**config.mk**
```make
export PLATFORM = ihp-sg13g2
export DESIGN_NAME = demux_buf_flat
export DESIGN_NICKNAME = d
export VERILOG_FILES = /design/src/rtl/demux_buf_if.sv /design/src/rtl/demux_buf.sv /design/src/flat_wrapper.sv
export SDC_FILE = /design/constraint.sdc
export NUM_CORES = 1
export LEC_CHECK = 0
export ABC_AREA = 1
export BUFFER_PORTS_ARGS = -buffer_cell sg13g2_buf_2
export CAP_MARGIN = 20
export CORE_ASPECT_RATIO = 1.1
export CORE_MARGIN = 25
export CORE_UTILIZATION = 56
export DETAILED_ROUTE_END_ITERATION = 12
export PLACE_DENSITY = 0.8
export SLEW_MARGIN = 0
export SYNTH_ARGS = -nofsm -noshare
export SYNTH_HDL_FRONTEND = slang
export SYNTH_SLANG_ARGS = --single-unit
```
**constraint.sdc**
```tcl
create_clock -name clk -period 1.65 [get_ports clk]
set_clock_uncertainty 0.15 [all_clocks]
set_input_delay 0 -clock clk [delete_from_list [all_inputs] [get_ports clk]]
set_output_delay 0 -clock clk [all_outputs]
set_load 0.01 [all_outputs]
```
**src/rtl/demux_buf_if.sv**
```systemverilog
// Handshake bundle for demux_buf: one input stream, two output queues, debug counters.
interface demux_buf_if #(
  parameter int DATA_LENGTH = 32,
  parameter int CNT_WIDTH   = 16
);
  logic                   in_valid;
  logic                   in_ready;
  logic                   sel;
  logic [DATA_LENGTH-1:0] in_data;
  logic                   outa_valid;
  logic                   outa_ready;
  logic [DATA_LENGTH-1:0] outa_data;
  logic                   outb_valid;
  logic                   outb_ready;
  logic [DATA_LENGTH-1:0] outb_data;
  logic [CNT_WIDTH-1:0]   cnt_a;
  logic [CNT_WIDTH-1:0]   cnt_b;

  // Driver/consumer side: produces input words and output readies.
  modport master (
    output in_valid, sel, in_data, outa_ready, outb_ready,
    input  in_ready, outa_valid, outa_data, outb_valid, outb_data, cnt_a, cnt_b
  );

  // Demux side.
  modport slave (
    input  in_valid, sel, in_data, outa_ready, outb_ready,
    output in_ready, outa_valid, outa_data, outb_valid, outb_data, cnt_a, cnt_b
  );
endinterface

```
**src/rtl/demux_buf.sv**
```systemverilog
// 1-to-2 buffered demultiplexer: steers each input word by sel into one of two
// independent 2-entry queues (A = writeback, B = store path) with per-port counters.
module demux_buf #(
  parameter int DATA_LENGTH = 32,
  parameter int CNT_WIDTH   = 16
) (
  input  logic        clk,
  input  logic        rst,
  input  logic        flush,
  demux_buf_if.slave  bus
);

  logic [DATA_LENGTH-1:0] head  [2];
  logic [DATA_LENGTH-1:0] tail  [2];
  logic [1:0]             count [2];
  logic [CNT_WIDTH-1:0]   cnt   [2];
  logic [1:0]             push;
  logic [1:0]             pop;
  logic [1:0]             out_ready;

  // in_ready looks only at sel/flush and occupancy; consumer readies never feed it,
  // so a full queue refuses a word even while it is being popped.
  always_comb begin
    out_ready    = {bus.outb_ready, bus.outa_ready};
    bus.in_ready = !flush && (bus.sel ? (count[1] != 2'd2) : (count[0] != 2'd2));
    push         = '0;
    pop          = '0;
    push[0]      = bus.in_valid && bus.in_ready && !bus.sel;
    push[1]      = bus.in_valid && bus.in_ready &&  bus.sel;
    for (int q = 0; q < 2; q++) begin
      pop[q] = (count[q] != 2'd0) && out_ready[q] && !flush;
    end
  end

  always_ff @(posedge clk) begin
    if (rst) begin
      for (int q = 0; q < 2; q++) begin
        head[q]  <= '0;
        tail[q]  <= '0;
        count[q] <= 2'd0;
        cnt[q]   <= '0;
      end
    end else if (flush) begin
      for (int q = 0; q < 2; q++) begin
        count[q] <= 2'd0;
      end
    end else begin
      for (int q = 0; q < 2; q++) begin
        // Push+pop only happens at count 1: the new word replaces the head.
        if (push[q] && pop[q]) begin
          head[q] <= bus.in_data;
        end else if (push[q]) begin
          if (count[q] == 2'd0) begin
            head[q] <= bus.in_data;
          end else begin
            tail[q] <= bus.in_data;
          end
          count[q] <= count[q] + 2'd1;
        end else if (pop[q]) begin
          head[q]  <= tail[q];
          count[q] <= count[q] - 2'd1;
        end
        if (push[q]) begin
          cnt[q] <= cnt[q] + 1'b1;
        end
      end
    end
  end

  assign bus.outa_valid = (count[0] != 2'd0);
  assign bus.outb_valid = (count[1] != 2'd0);
  assign bus.outa_data  = head[0];
  assign bus.outb_data  = head[1];
  assign bus.cnt_a      = cnt[0];
  assign bus.cnt_b      = cnt[1];

endmodule

```
**src/flat_wrapper.sv**
```systemverilog
// flat-port wrapper written by rule: the top's interface ports become plain ports
module demux_buf_flat 
#(
  parameter int DATA_LENGTH = 32,
  parameter int CNT_WIDTH   = 16
)
  (clk, rst, flush, bus_in_valid, bus_sel, bus_in_data, bus_outa_ready, bus_outb_ready, bus_in_ready, bus_outa_valid, bus_outa_data, bus_outb_valid, bus_outb_data, bus_cnt_a, bus_cnt_b);
  demux_buf_if #(.DATA_LENGTH(DATA_LENGTH), .CNT_WIDTH(CNT_WIDTH)) bus_i ();
  input  logic clk;
  input  logic rst;
  input  logic flush;
  input wire logic [$bits(bus_i.in_valid)-1:0] bus_in_valid;
  input wire logic [$bits(bus_i.sel)-1:0] bus_sel;
  input wire logic [$bits(bus_i.in_data)-1:0] bus_in_data;
  input wire logic [$bits(bus_i.outa_ready)-1:0] bus_outa_ready;
  input wire logic [$bits(bus_i.outb_ready)-1:0] bus_outb_ready;
  output wire logic [$bits(bus_i.in_ready)-1:0] bus_in_ready;
  output wire logic [$bits(bus_i.outa_valid)-1:0] bus_outa_valid;
  output wire logic [$bits(bus_i.outa_data)-1:0] bus_outa_data;
  output wire logic [$bits(bus_i.outb_valid)-1:0] bus_outb_valid;
  output wire logic [$bits(bus_i.outb_data)-1:0] bus_outb_data;
  output wire logic [$bits(bus_i.cnt_a)-1:0] bus_cnt_a;
  output wire logic [$bits(bus_i.cnt_b)-1:0] bus_cnt_b;
  assign bus_i.in_valid = bus_in_valid;
  assign bus_i.sel = bus_sel;
  assign bus_i.in_data = bus_in_data;
  assign bus_i.outa_ready = bus_outa_ready;
  assign bus_i.outb_ready = bus_outb_ready;
  assign bus_in_ready = bus_i.in_ready;
  assign bus_outa_valid = bus_i.outa_valid;
  assign bus_outa_data = bus_i.outa_data;
  assign bus_outb_valid = bus_i.outb_valid;
  assign bus_outb_data = bus_i.outb_data;
  assign bus_cnt_a = bus_i.cnt_a;
  assign bus_cnt_b = bus_i.cnt_b;
  demux_buf #(.DATA_LENGTH(DATA_LENGTH), .CNT_WIDTH(CNT_WIDTH)) u_core (.clk(clk), .rst(rst), .flush(flush), .bus(bus_i));
endmodule
```
**ihp-sg13g2_excerpts/config.mk**
```make
# Some lines of ihp-sg13g2/config.mk
# The design's config.mk overrides what is set with ?=.
export DONT_USE_CELLS += \
sg13g2_lgcp_1 \
sg13g2_sighold \
sg13g2_slgcp_1 \
sg13g2_dfrbp_2
export IO_PLACER_V ?= Metal2
export IO_PLACER_H ?= Metal3
export MIN_ROUTING_LAYER    ?= Metal2
export MAX_ROUTING_LAYER    ?= Metal5
```
**ihp-sg13g2_excerpts/tech.lef**
```lef
# Some lines of ihp-sg13g2/lef/sg13g2_tech.lef
LAYER Metal2
  TYPE ROUTING ;
  DIRECTION VERTICAL ;
  PITCH 0.48 ;
  WIDTH 0.20 ;
END Metal2
LAYER Metal3
  TYPE ROUTING ;
  DIRECTION HORIZONTAL ;
  PITCH 0.42 ;
  WIDTH 0.20 ;
END Metal3
LAYER Metal4
  TYPE ROUTING ;
  DIRECTION VERTICAL ;
  PITCH 0.48 ;
  WIDTH 0.20 ;
END Metal4
LAYER Metal5
  TYPE ROUTING ;
  DIRECTION HORIZONTAL ;
  PITCH 0.42 ;
  WIDTH 0.20 ;
END Metal5
# Some lines of ihp-sg13g2/lef/sg13g2_stdcell.lef
SITE CoreSite
  CLASS CORE ;
  SIZE 0.48 BY 3.78 ;
END CoreSite
```
**ihp-sg13g2_excerpts/setRC.tcl**
```tcl
# Some lines of ihp-sg13g2/setRC.tcl
# Resistance in kohm and capacitance in pF, per um of wire. Final timing uses extracted values instead.
set_layer_rc -layer Metal2 -resistance 2.53519E-03 -capacitance 1.69121E-04
set_layer_rc -layer Metal3 -resistance 1.54329E-03 -capacitance 1.82832E-04
set_layer_rc -layer Metal4 -resistance 6.31424E-04 -capacitance 1.66454E-04
set_layer_rc -layer Metal5 -resistance 6.84051E-04 -capacitance 8.57431E-05
set_wire_rc -signal -resistance 2.07259E-03 -capacitance 1.73072E-04
set_wire_rc -clock -resistance 2.48603E-03 -capacitance 1.44812E-04
```
**ihp-sg13g2_excerpts/cells.lib**
```liberty
/* Parts of the Liberty data used for synthesis and timing (excerpt, values as in the source).
   Cells: for some kinds of gate, the type with the most instances after synthesis. Some cells of
   the worst setup path after synthesis are included. Some of that path's arcs have their delay
   table, with only the index points near the path's slews and loads. Of an arc's conditions, only
   those that set its delay on the path are kept. Everything else is left out. */
/* ihp-sg13g2/lib/sg13g2_stdcell_typ_1p20V_25C.lib */
library (sg13g2_stdcell_typ_1p20V_25C) {
  delay_model : table_lookup;
  capacitive_load_unit (1,pf);
  leakage_power_unit : "1pW";
  time_unit : "1ns";
  voltage_unit : "1V";
  nom_temperature : 25;
  nom_voltage : 1.2;
  operating_conditions (sg13g2_stdcell_typ_1p20V_25C) {
    process : 1;
    temperature : 25;
    voltage : 1.2;
  }
  lu_table_template (TIMING_DELAY_7x7ds1) {
    variable_1 : input_net_transition;
    variable_2 : total_output_net_capacitance;
  }
  cell (sg13g2_a21oi_1) {
    area : 9.072;
    cell_leakage_power : 114.477;
    pin (Y) {
      direction : "output";
      function : "!((A1*A2)+B1)";
    }
    pin (A1) {
      direction : "input";
      capacitance : 0.00301392;
    }
    pin (A2) {
      direction : "input";
      capacitance : 0.00304949;
    }
    pin (B1) {
      direction : "input";
      capacitance : 0.00287829;
    }
  }
  cell (sg13g2_dfrbpq_1) {
    area : 48.9888;
    cell_leakage_power : 510.516;
    pin (Q) {
      direction : "output";
      function : "IQ";
      timing () {
        related_pin : "CLK";
        timing_sense : non_unate;
        timing_type : rising_edge;
        cell_rise (TIMING_DELAY_7x7ds1) {
          index_1 ("0.0186, 0.0966");
          index_2 ("0.001, 0.0234, 0.039");
          values ( \
            "0.156312, 0.221556, 0.264872", \
            "0.193883, 0.259702, 0.303134" \
          );
        }
      }
    }
    pin (CLK) {
      direction : "input";
      capacitance : 0.00276968;
    }
    pin (D) {
      direction : "input";
      capacitance : 0.00141962;
    }
    pin (RESET_B) {
      direction : "input";
      capacitance : 0.00508666;
    }
    ff (IQ,IQN) {
      clear : "RESET_B'";
      clocked_on : "CLK";
      next_state : "D";
    }
  }
  cell (sg13g2_inv_1) {
    area : 5.4432;
    cell_leakage_power : 63.0032;
    pin (Y) {
      direction : "output";
      function : "!(A)";
    }
    pin (A) {
      direction : "input";
      capacitance : 0.00286745;
    }
  }
  cell (sg13g2_inv_2) {
    area : 7.2576;
    pin (Y) {
      direction : "output";
      function : "!(A)";
      timing () {
        related_pin : "A";
        timing_sense : negative_unate;
        timing_type : combinational;
        cell_fall (TIMING_DELAY_7x7ds1) {
          index_1 ("0.0186, 0.0966");
          index_2 ("0.001, 0.0468, 0.078");
          values ( \
            "0.0173028, 0.0716669, 0.106156", \
            "0.0342181, 0.117249, 0.15504" \
          );
        }
      }
    }
    pin (A) {
      direction : "input";
      capacitance : 0.00567488;
    }
  }
  cell (sg13g2_nand3_1) {
    area : 9.072;
    cell_leakage_power : 87.1848;
    pin (Y) {
      direction : "output";
      function : "!(A*B*C)";
      timing () {
        related_pin : "A";
        timing_sense : negative_unate;
        timing_type : combinational;
        cell_fall (TIMING_DELAY_7x7ds1) {
          index_1 ("0.0186, 0.0966, 0.174");
          index_2 ("0.001, 0.0234");
          values ( \
            "0.0439296, 0.180243", \
            "0.0694206, 0.217081", \
            "0.0856332, 0.252329" \
          );
        }
      }
    }
    pin (A) {
      direction : "input";
      capacitance : 0.00287977;
    }
    pin (B) {
      direction : "input";
      capacitance : 0.00300949;
    }
    pin (C) {
      direction : "input";
      capacitance : 0.00297917;
    }
  }
  cell (sg13g2_nor2_2) {
    area : 10.8864;
    pin (Y) {
      direction : "output";
      function : "!(A+B)";
      timing () {
        related_pin : "B";
        timing_sense : negative_unate;
        timing_type : combinational;
        cell_rise (TIMING_DELAY_7x7ds1) {
          index_1 ("0.0186, 0.0966");
          index_2 ("0.001, 0.0234, 0.039");
          values ( \
            "0.0310609, 0.0993172, 0.144975", \
            "0.0515849, 0.133242, 0.179925" \
          );
        }
      }
    }
    pin (A) {
      direction : "input";
      capacitance : 0.00580332;
    }
    pin (B) {
      direction : "input";
      capacitance : 0.00560432;
    }
  }
  cell (sg13g2_o21ai_1) {
    area : 9.072;
    cell_leakage_power : 126.64;
    pin (Y) {
      direction : "output";
      function : "!((A1+A2)*B1)";
      timing () {
        related_pin : "B1";
        timing_sense : negative_unate;
        timing_type : combinational;
        when : "(!A1 * A2)";
        cell_rise (TIMING_DELAY_7x7ds1) {
          index_1 ("0.0186, 0.0966");
          index_2 ("0.001, 0.0234");
          values ( \
            "0.0262113, 0.103863", \
            "0.049992, 0.147256" \
          );
        }
      }
    }
    pin (A1) {
      direction : "input";
      capacitance : 0.00337155;
    }
    pin (A2) {
      direction : "input";
      capacitance : 0.0033406;
    }
    pin (B1) {
      direction : "input";
      capacitance : 0.00320963;
    }
  }
}
```
### The excerpt's cells in the synthesized netlist

Cells by type:

| cell type | number | area (um^2) |
|---|---|---|
| dfrbpq_1 | 164 | 8034.2 |
| o21ai_1 | 145 | 1315.4 |
| inv_1 | 132 | 718.5 |
| nand3_1 | 107 | 970.7 |
| a21oi_1 | 106 | 961.6 |
| nor2_2 | 2 | 21.8 |
| inv_2 | 1 | 7.3 |
| types not in the excerpt (19) | 219 | 1997.7 |
| total | 876 | 14027.1 |

### Worst setup path after synthesis, arc by arc

Ideal clock, no wire load.

| launch | value |
|---|---|
| kind | register to register |
| clock arrival at the launching flip-flop | 0.0000 ns |

Arc by arc:

| cell type | arc | transitions | slew at the input (ns) | output load (pF) | arc delay (ns) | output arrival (ns) |
|---|---|---|---|---|---|---|
| dfrbpq_1 | CLK -> Q | rise -> rise | 0.0000 | 0.0140 | 0.1851 | 0.1851 |
| inv_2 | A -> Y | rise -> fall | 0.0670 | 0.0114 | 0.0441 | 0.2292 |
| nand2_2 | A -> Y | fall -> rise | 0.0316 | 0.0059 | 0.0310 | 0.2602 |
| nor2_1 | B -> Y | rise -> fall | 0.0334 | 0.0082 | 0.0441 | 0.3043 |
| nor4_2 | D -> Y | fall -> rise | 0.0399 | 0.0116 | 0.1332 | 0.4375 |
| nand2_2 | A -> Y | rise -> fall | 0.1601 | 0.0083 | 0.0807 | 0.5183 |
| nor2_2 | B -> Y | fall -> rise | 0.0603 | 0.0212 | 0.1100 | 0.6282 |
| nand3_1 | A -> Y | rise -> fall | 0.1082 | 0.0060 | 0.1052 | 0.7334 |
| o21ai_1 | B1 -> Y | fall -> rise | 0.0869 | 0.0087 | 0.0797 | 0.8131 |
| buf_8 | A -> X | rise -> rise | 0.1225 | 0.0591 | 0.1252 | 0.9383 |
| buf_4 | A -> X | rise -> rise | 0.0464 | 0.0292 | 0.1088 | 1.0471 |
| nand3_1 | A -> Y | rise -> fall | 0.0468 | 0.0031 | 0.0664 | 1.1136 |
| o21ai_1 | B1 -> Y | fall -> rise | 0.0555 | 0.0014 | 0.0390 | 1.1526 |

| end of the path | value |
|---|---|
| arrival | 1.1526 ns |
| required time | 1.3721 ns |
| slack | 0.2195 ns |

==> key figures <==
Critical path
  – CP most frequent cell: nand2_2
  – Critical Path End Type: register
  – CP Launch Type: register
  – CP endpoint: u_core.tail[0][31]
  – Crit. path cell count: 13
  – CP Data Required Time: 1.73 ns
  – R2R cell count: 13
  – R2r setup slk: -0.01 ns
  – R2r endpoint: u_core.tail[0][31]
  – Slowest-stage cell, CP: dfrbpq_2
  – Reg2reg start: u_core.count[1][0]
  – Max FO, Critical Path: 8
  – Cell family with most CP delay: simple AND/OR/NAND/NOR gates
  – Critical path buffers and inverters: 4
  – Critical path startpoint: u_core.count[1][0]
  – Max incr delay on CP: 0.21 ns
  – Critical path cell sequence: inv_2 -> nand2_2 -> nor2_1 -> nor4_2 -> nand2_2 -> nor2_2 -> nand3_1 -> buf_1 -> nand2_2 -> buf_8 -> buf_8 -> nand3_1 -> o21ai_1
  – WP data arrival: 1.74 ns
  – WS Path Type: register to register

CTS
  – Clock slew at reported path FFs: 0.03 ns
  – CTS sink cnt: 164
  – Num CTS Buffers: 49
  – Worst-skew pair later-pin latency: 0.37 ns
  – TritonCTS clock tree: built
  – Clk buf depth: 3
  – H-tree depth: 5
  – Root Driver: buf_8

Pwr
  – Peak supply drop: 11.7 mV
  – Comb power frac: 11.3%
  – Flop pwr share: 52.3%
  – Pwr Density: 597 nW/um^2
  – P_sw: 2.22 mW
  – Switching share of power: 19.2%
  – Overall power: 11.5 mW
  – Clock share of power: 36.4%
  – P_leak: 471 nW
  – Pint: 9.32 mW

Finish
  – Share of layout cells above drive strength 1: 20.5%
  – # diodes: 0
  – Core Util, Final: 79.1%
  – Area delta synth->final: 37.7%
  – Fillers: 973
  – Area occupied by multi-input gates: 4720 sq um
  – Register area: 8040 sq um
  – Final net count: 1358
  – Post-Layout Inst Area: 19300 sq um
  – Fin cells: 1321

Routing
  – WL/cell: 23.5 microns
  – Routed Antenna Nets: 0
  – Via Count: 7248
  – Initial DRC count: 365
  – Routed wire length: 31000 microns
  – DRC: 0
  – First-pass DRT Iterations: 5
  – Vias/cell: 5.49

Run
  – Max-cap violations: 0

STA
  – Setup Viol. Count Final: 1
  – Rel. slew slack: 90.2%
  – Max Fclk: 602 MHz
  – RSZ-0062 raised after global routing: true
  – Final Cycle Share: 101%
  – Fin worst setup slack: -0.0107 ns
  – Post-layout min period: 1.66 ns
  – Hold_ws: 0.0614 ns
  – Final hold viol count: 0
  – Worst-Margin Slew: 0.246 ns
  – Max-fanout violation count: 1
  – Final slew viol count: 0

Synth
  – Top cells by area, synth: dfrbpq_1 57%, o21ai_1 9.4%, nand3_1 6.9%
  – Commonest cells post-synth: 164 x dfrbpq_1, 145 x o21ai_1, 132 x inv_1
  – Yosys warnings: 1
  – Sequential area share after synthesis: 57.3%
  – Cell Area, Synth: 14000 sq um
  – Post-synthesis register bit count: 164
  – Mean Syn Cell Area: 16.0 sq um
  – Yosys top cell area share: 57.3%
  – Synth Flop Type: dfrbpq_1
  – Synth cell types: 26
  – Cell taking the most area after synthesis: dfrbpq_1
  – Top-count cell post-synth: dfrbpq_1
  – Mapped Cells: 876

Place
  – Placed insts: 1215
  – Placed Area: 16800 sq um
  – HPWL after DPL: 22500 microns
  – GP Congestion: 0.533
  – Port Buffers: 137

Floorplan
  – # rows: 43
  – Core ar.: 24400 sq um
  – Die area: 43400 sq um
  – Die W: 201 microns
  – Initial Util: 57.4%
  – Ports: 138
  – Die Y: 216 microns
  – TAP cells: 0

Global routing
  – Largest net degree at the start of global routing: 17
  – Vias in the first global route: 7146
  – First-pass GRT wire length: 47200 microns
  – Total GRT Usage: 9.45%
  – Initial antenna violation count: 0
  – Total grt overflow: 0

Worst hold path
  – Worst hold path class: input pin to register

Status
  – Failing checks: fanout limit, setup timing
  – Status: finished with violations
==> worst reg2reg max path, stage delays in order (launching register included) <==
cell and delay [ns]:
dfrbpq_2 0.21, inv_2 0.05, nand2_2 0.04, nor2_1 0.05, nor4_2 0.17, nand2_2 0.08
nor2_2 0.08, nand3_1 0.13, buf_1 0.11, nand2_2 0.08, buf_8 0.12, buf_8 0.08
nand3_1 0.10, o21ai_1 0.06
==> cell type report <==
| cell class | instances | area share [%] |
|---|---|---|
| Multi-Input combinational cell | 522 | 24.5 |
| Tie cell | 164 | 6.16 |
| Timing Repair Buffer | 285 | 16.1 |
| Clock buffer | 49 | 7.79 |
| Inverter | 133 | 3.78 |
| Clock inverter | 4 | 0.113 |
| Sequential cell | 164 | 41.6 |
==> how the worst min path moves through the flow <==
| stage | startpoint | end | slack [ns] | cells past startpoint |
|---|---|---|---|---|
| 6_report | bus_in_data[3] | u_core.tail[0][3] | 0.06 | 4 |
| 5_1_grt | bus_in_data[3] | u_core.tail[0][35] | 0.04 | 4 |
| 4_1_cts | bus_outb_ready | u_core.head[1][19] | 0.02 | 8 |
| 3_5_place_dp | rst | u_core.cnt[0][4] | 0.05 | 2 |
| 3_3_place_gp | bus_in_data[28] | u_core.tail[0][28] | 0.05 | 3 |
| 2_1_floorplan | flush | bus_in_ready | -0.11 | 1 |
==> power groups by stage <==
stage          combinational [mW]  clock, mW  sequential, mW
6_report                     1.30       4.20            6.04
5_1_grt                      1.45       4.41            6.06
4_1_cts                      1.26       4.23            6.02
3_5_place_dp                 1.19          0            6.06
3_3_place_gp                 1.17          0            6.05
2_1_floorplan               0.586          0            6.09
==> sequential cells by signal, summed over array words and instances, names as in the netlist <==
| signal | count |
|---|---|
| u_core.head | 64 |
| u_core.tail | 64 |
| u_core.cnt | 32 |
| u_core.count | 4 |
==> per-layer routing <==
layer	routed length [microns]	GRT usage (%)
Metal5	33	0
Metal4	1140	0.0206
Metal3	12600	13.8
Metal2	17300	25.3
==> what timing repair did <==
action,in CTS,in global routing
setup buffers,0,13
resized for setup,5,43
hold buffers,40,0
hold endpoints to repair,152,0
pin swaps,0,10
setup endpoints to repair,23,129
==> cells in the final DEF, fill, tap and decap left out, types with 8 or more instances in the layout <==
cell	instances
nand2_2	8
dfrbpq_1	161
buf_1	53
nand2_1	33
o21ai_1	145
nand3_1	107
buf_2	162
nor2_1	66
dlygate4sd3_1	38
tiehi	164
buf_4	12
buf_16	16
nor3_1	19
inv_1	134
buf_8	51
a21oi_1	103
==> cell families after synthesis <==
logic type	after synthesis	synth area share [%]
AOI/OAI and AO/OA	251	16.2
and+or+nand+nor	263	16.2
DFF	164	57.3
buffers and inverters	189	9.42
other	1	0.0517
xor gates and xnor gates	8	0.828
==> per-stage QoR <==
step	TNS (ns)	worst slack [ns]
floorplan	0	0.220
global placement	0	0.0577
detailed placement	-0.0195	-0.0162
CTS	0	0.0113
global route	-2.79	-0.0767
finish	-0.0107	-0.0107
Power figures use the tool's default switching activity.
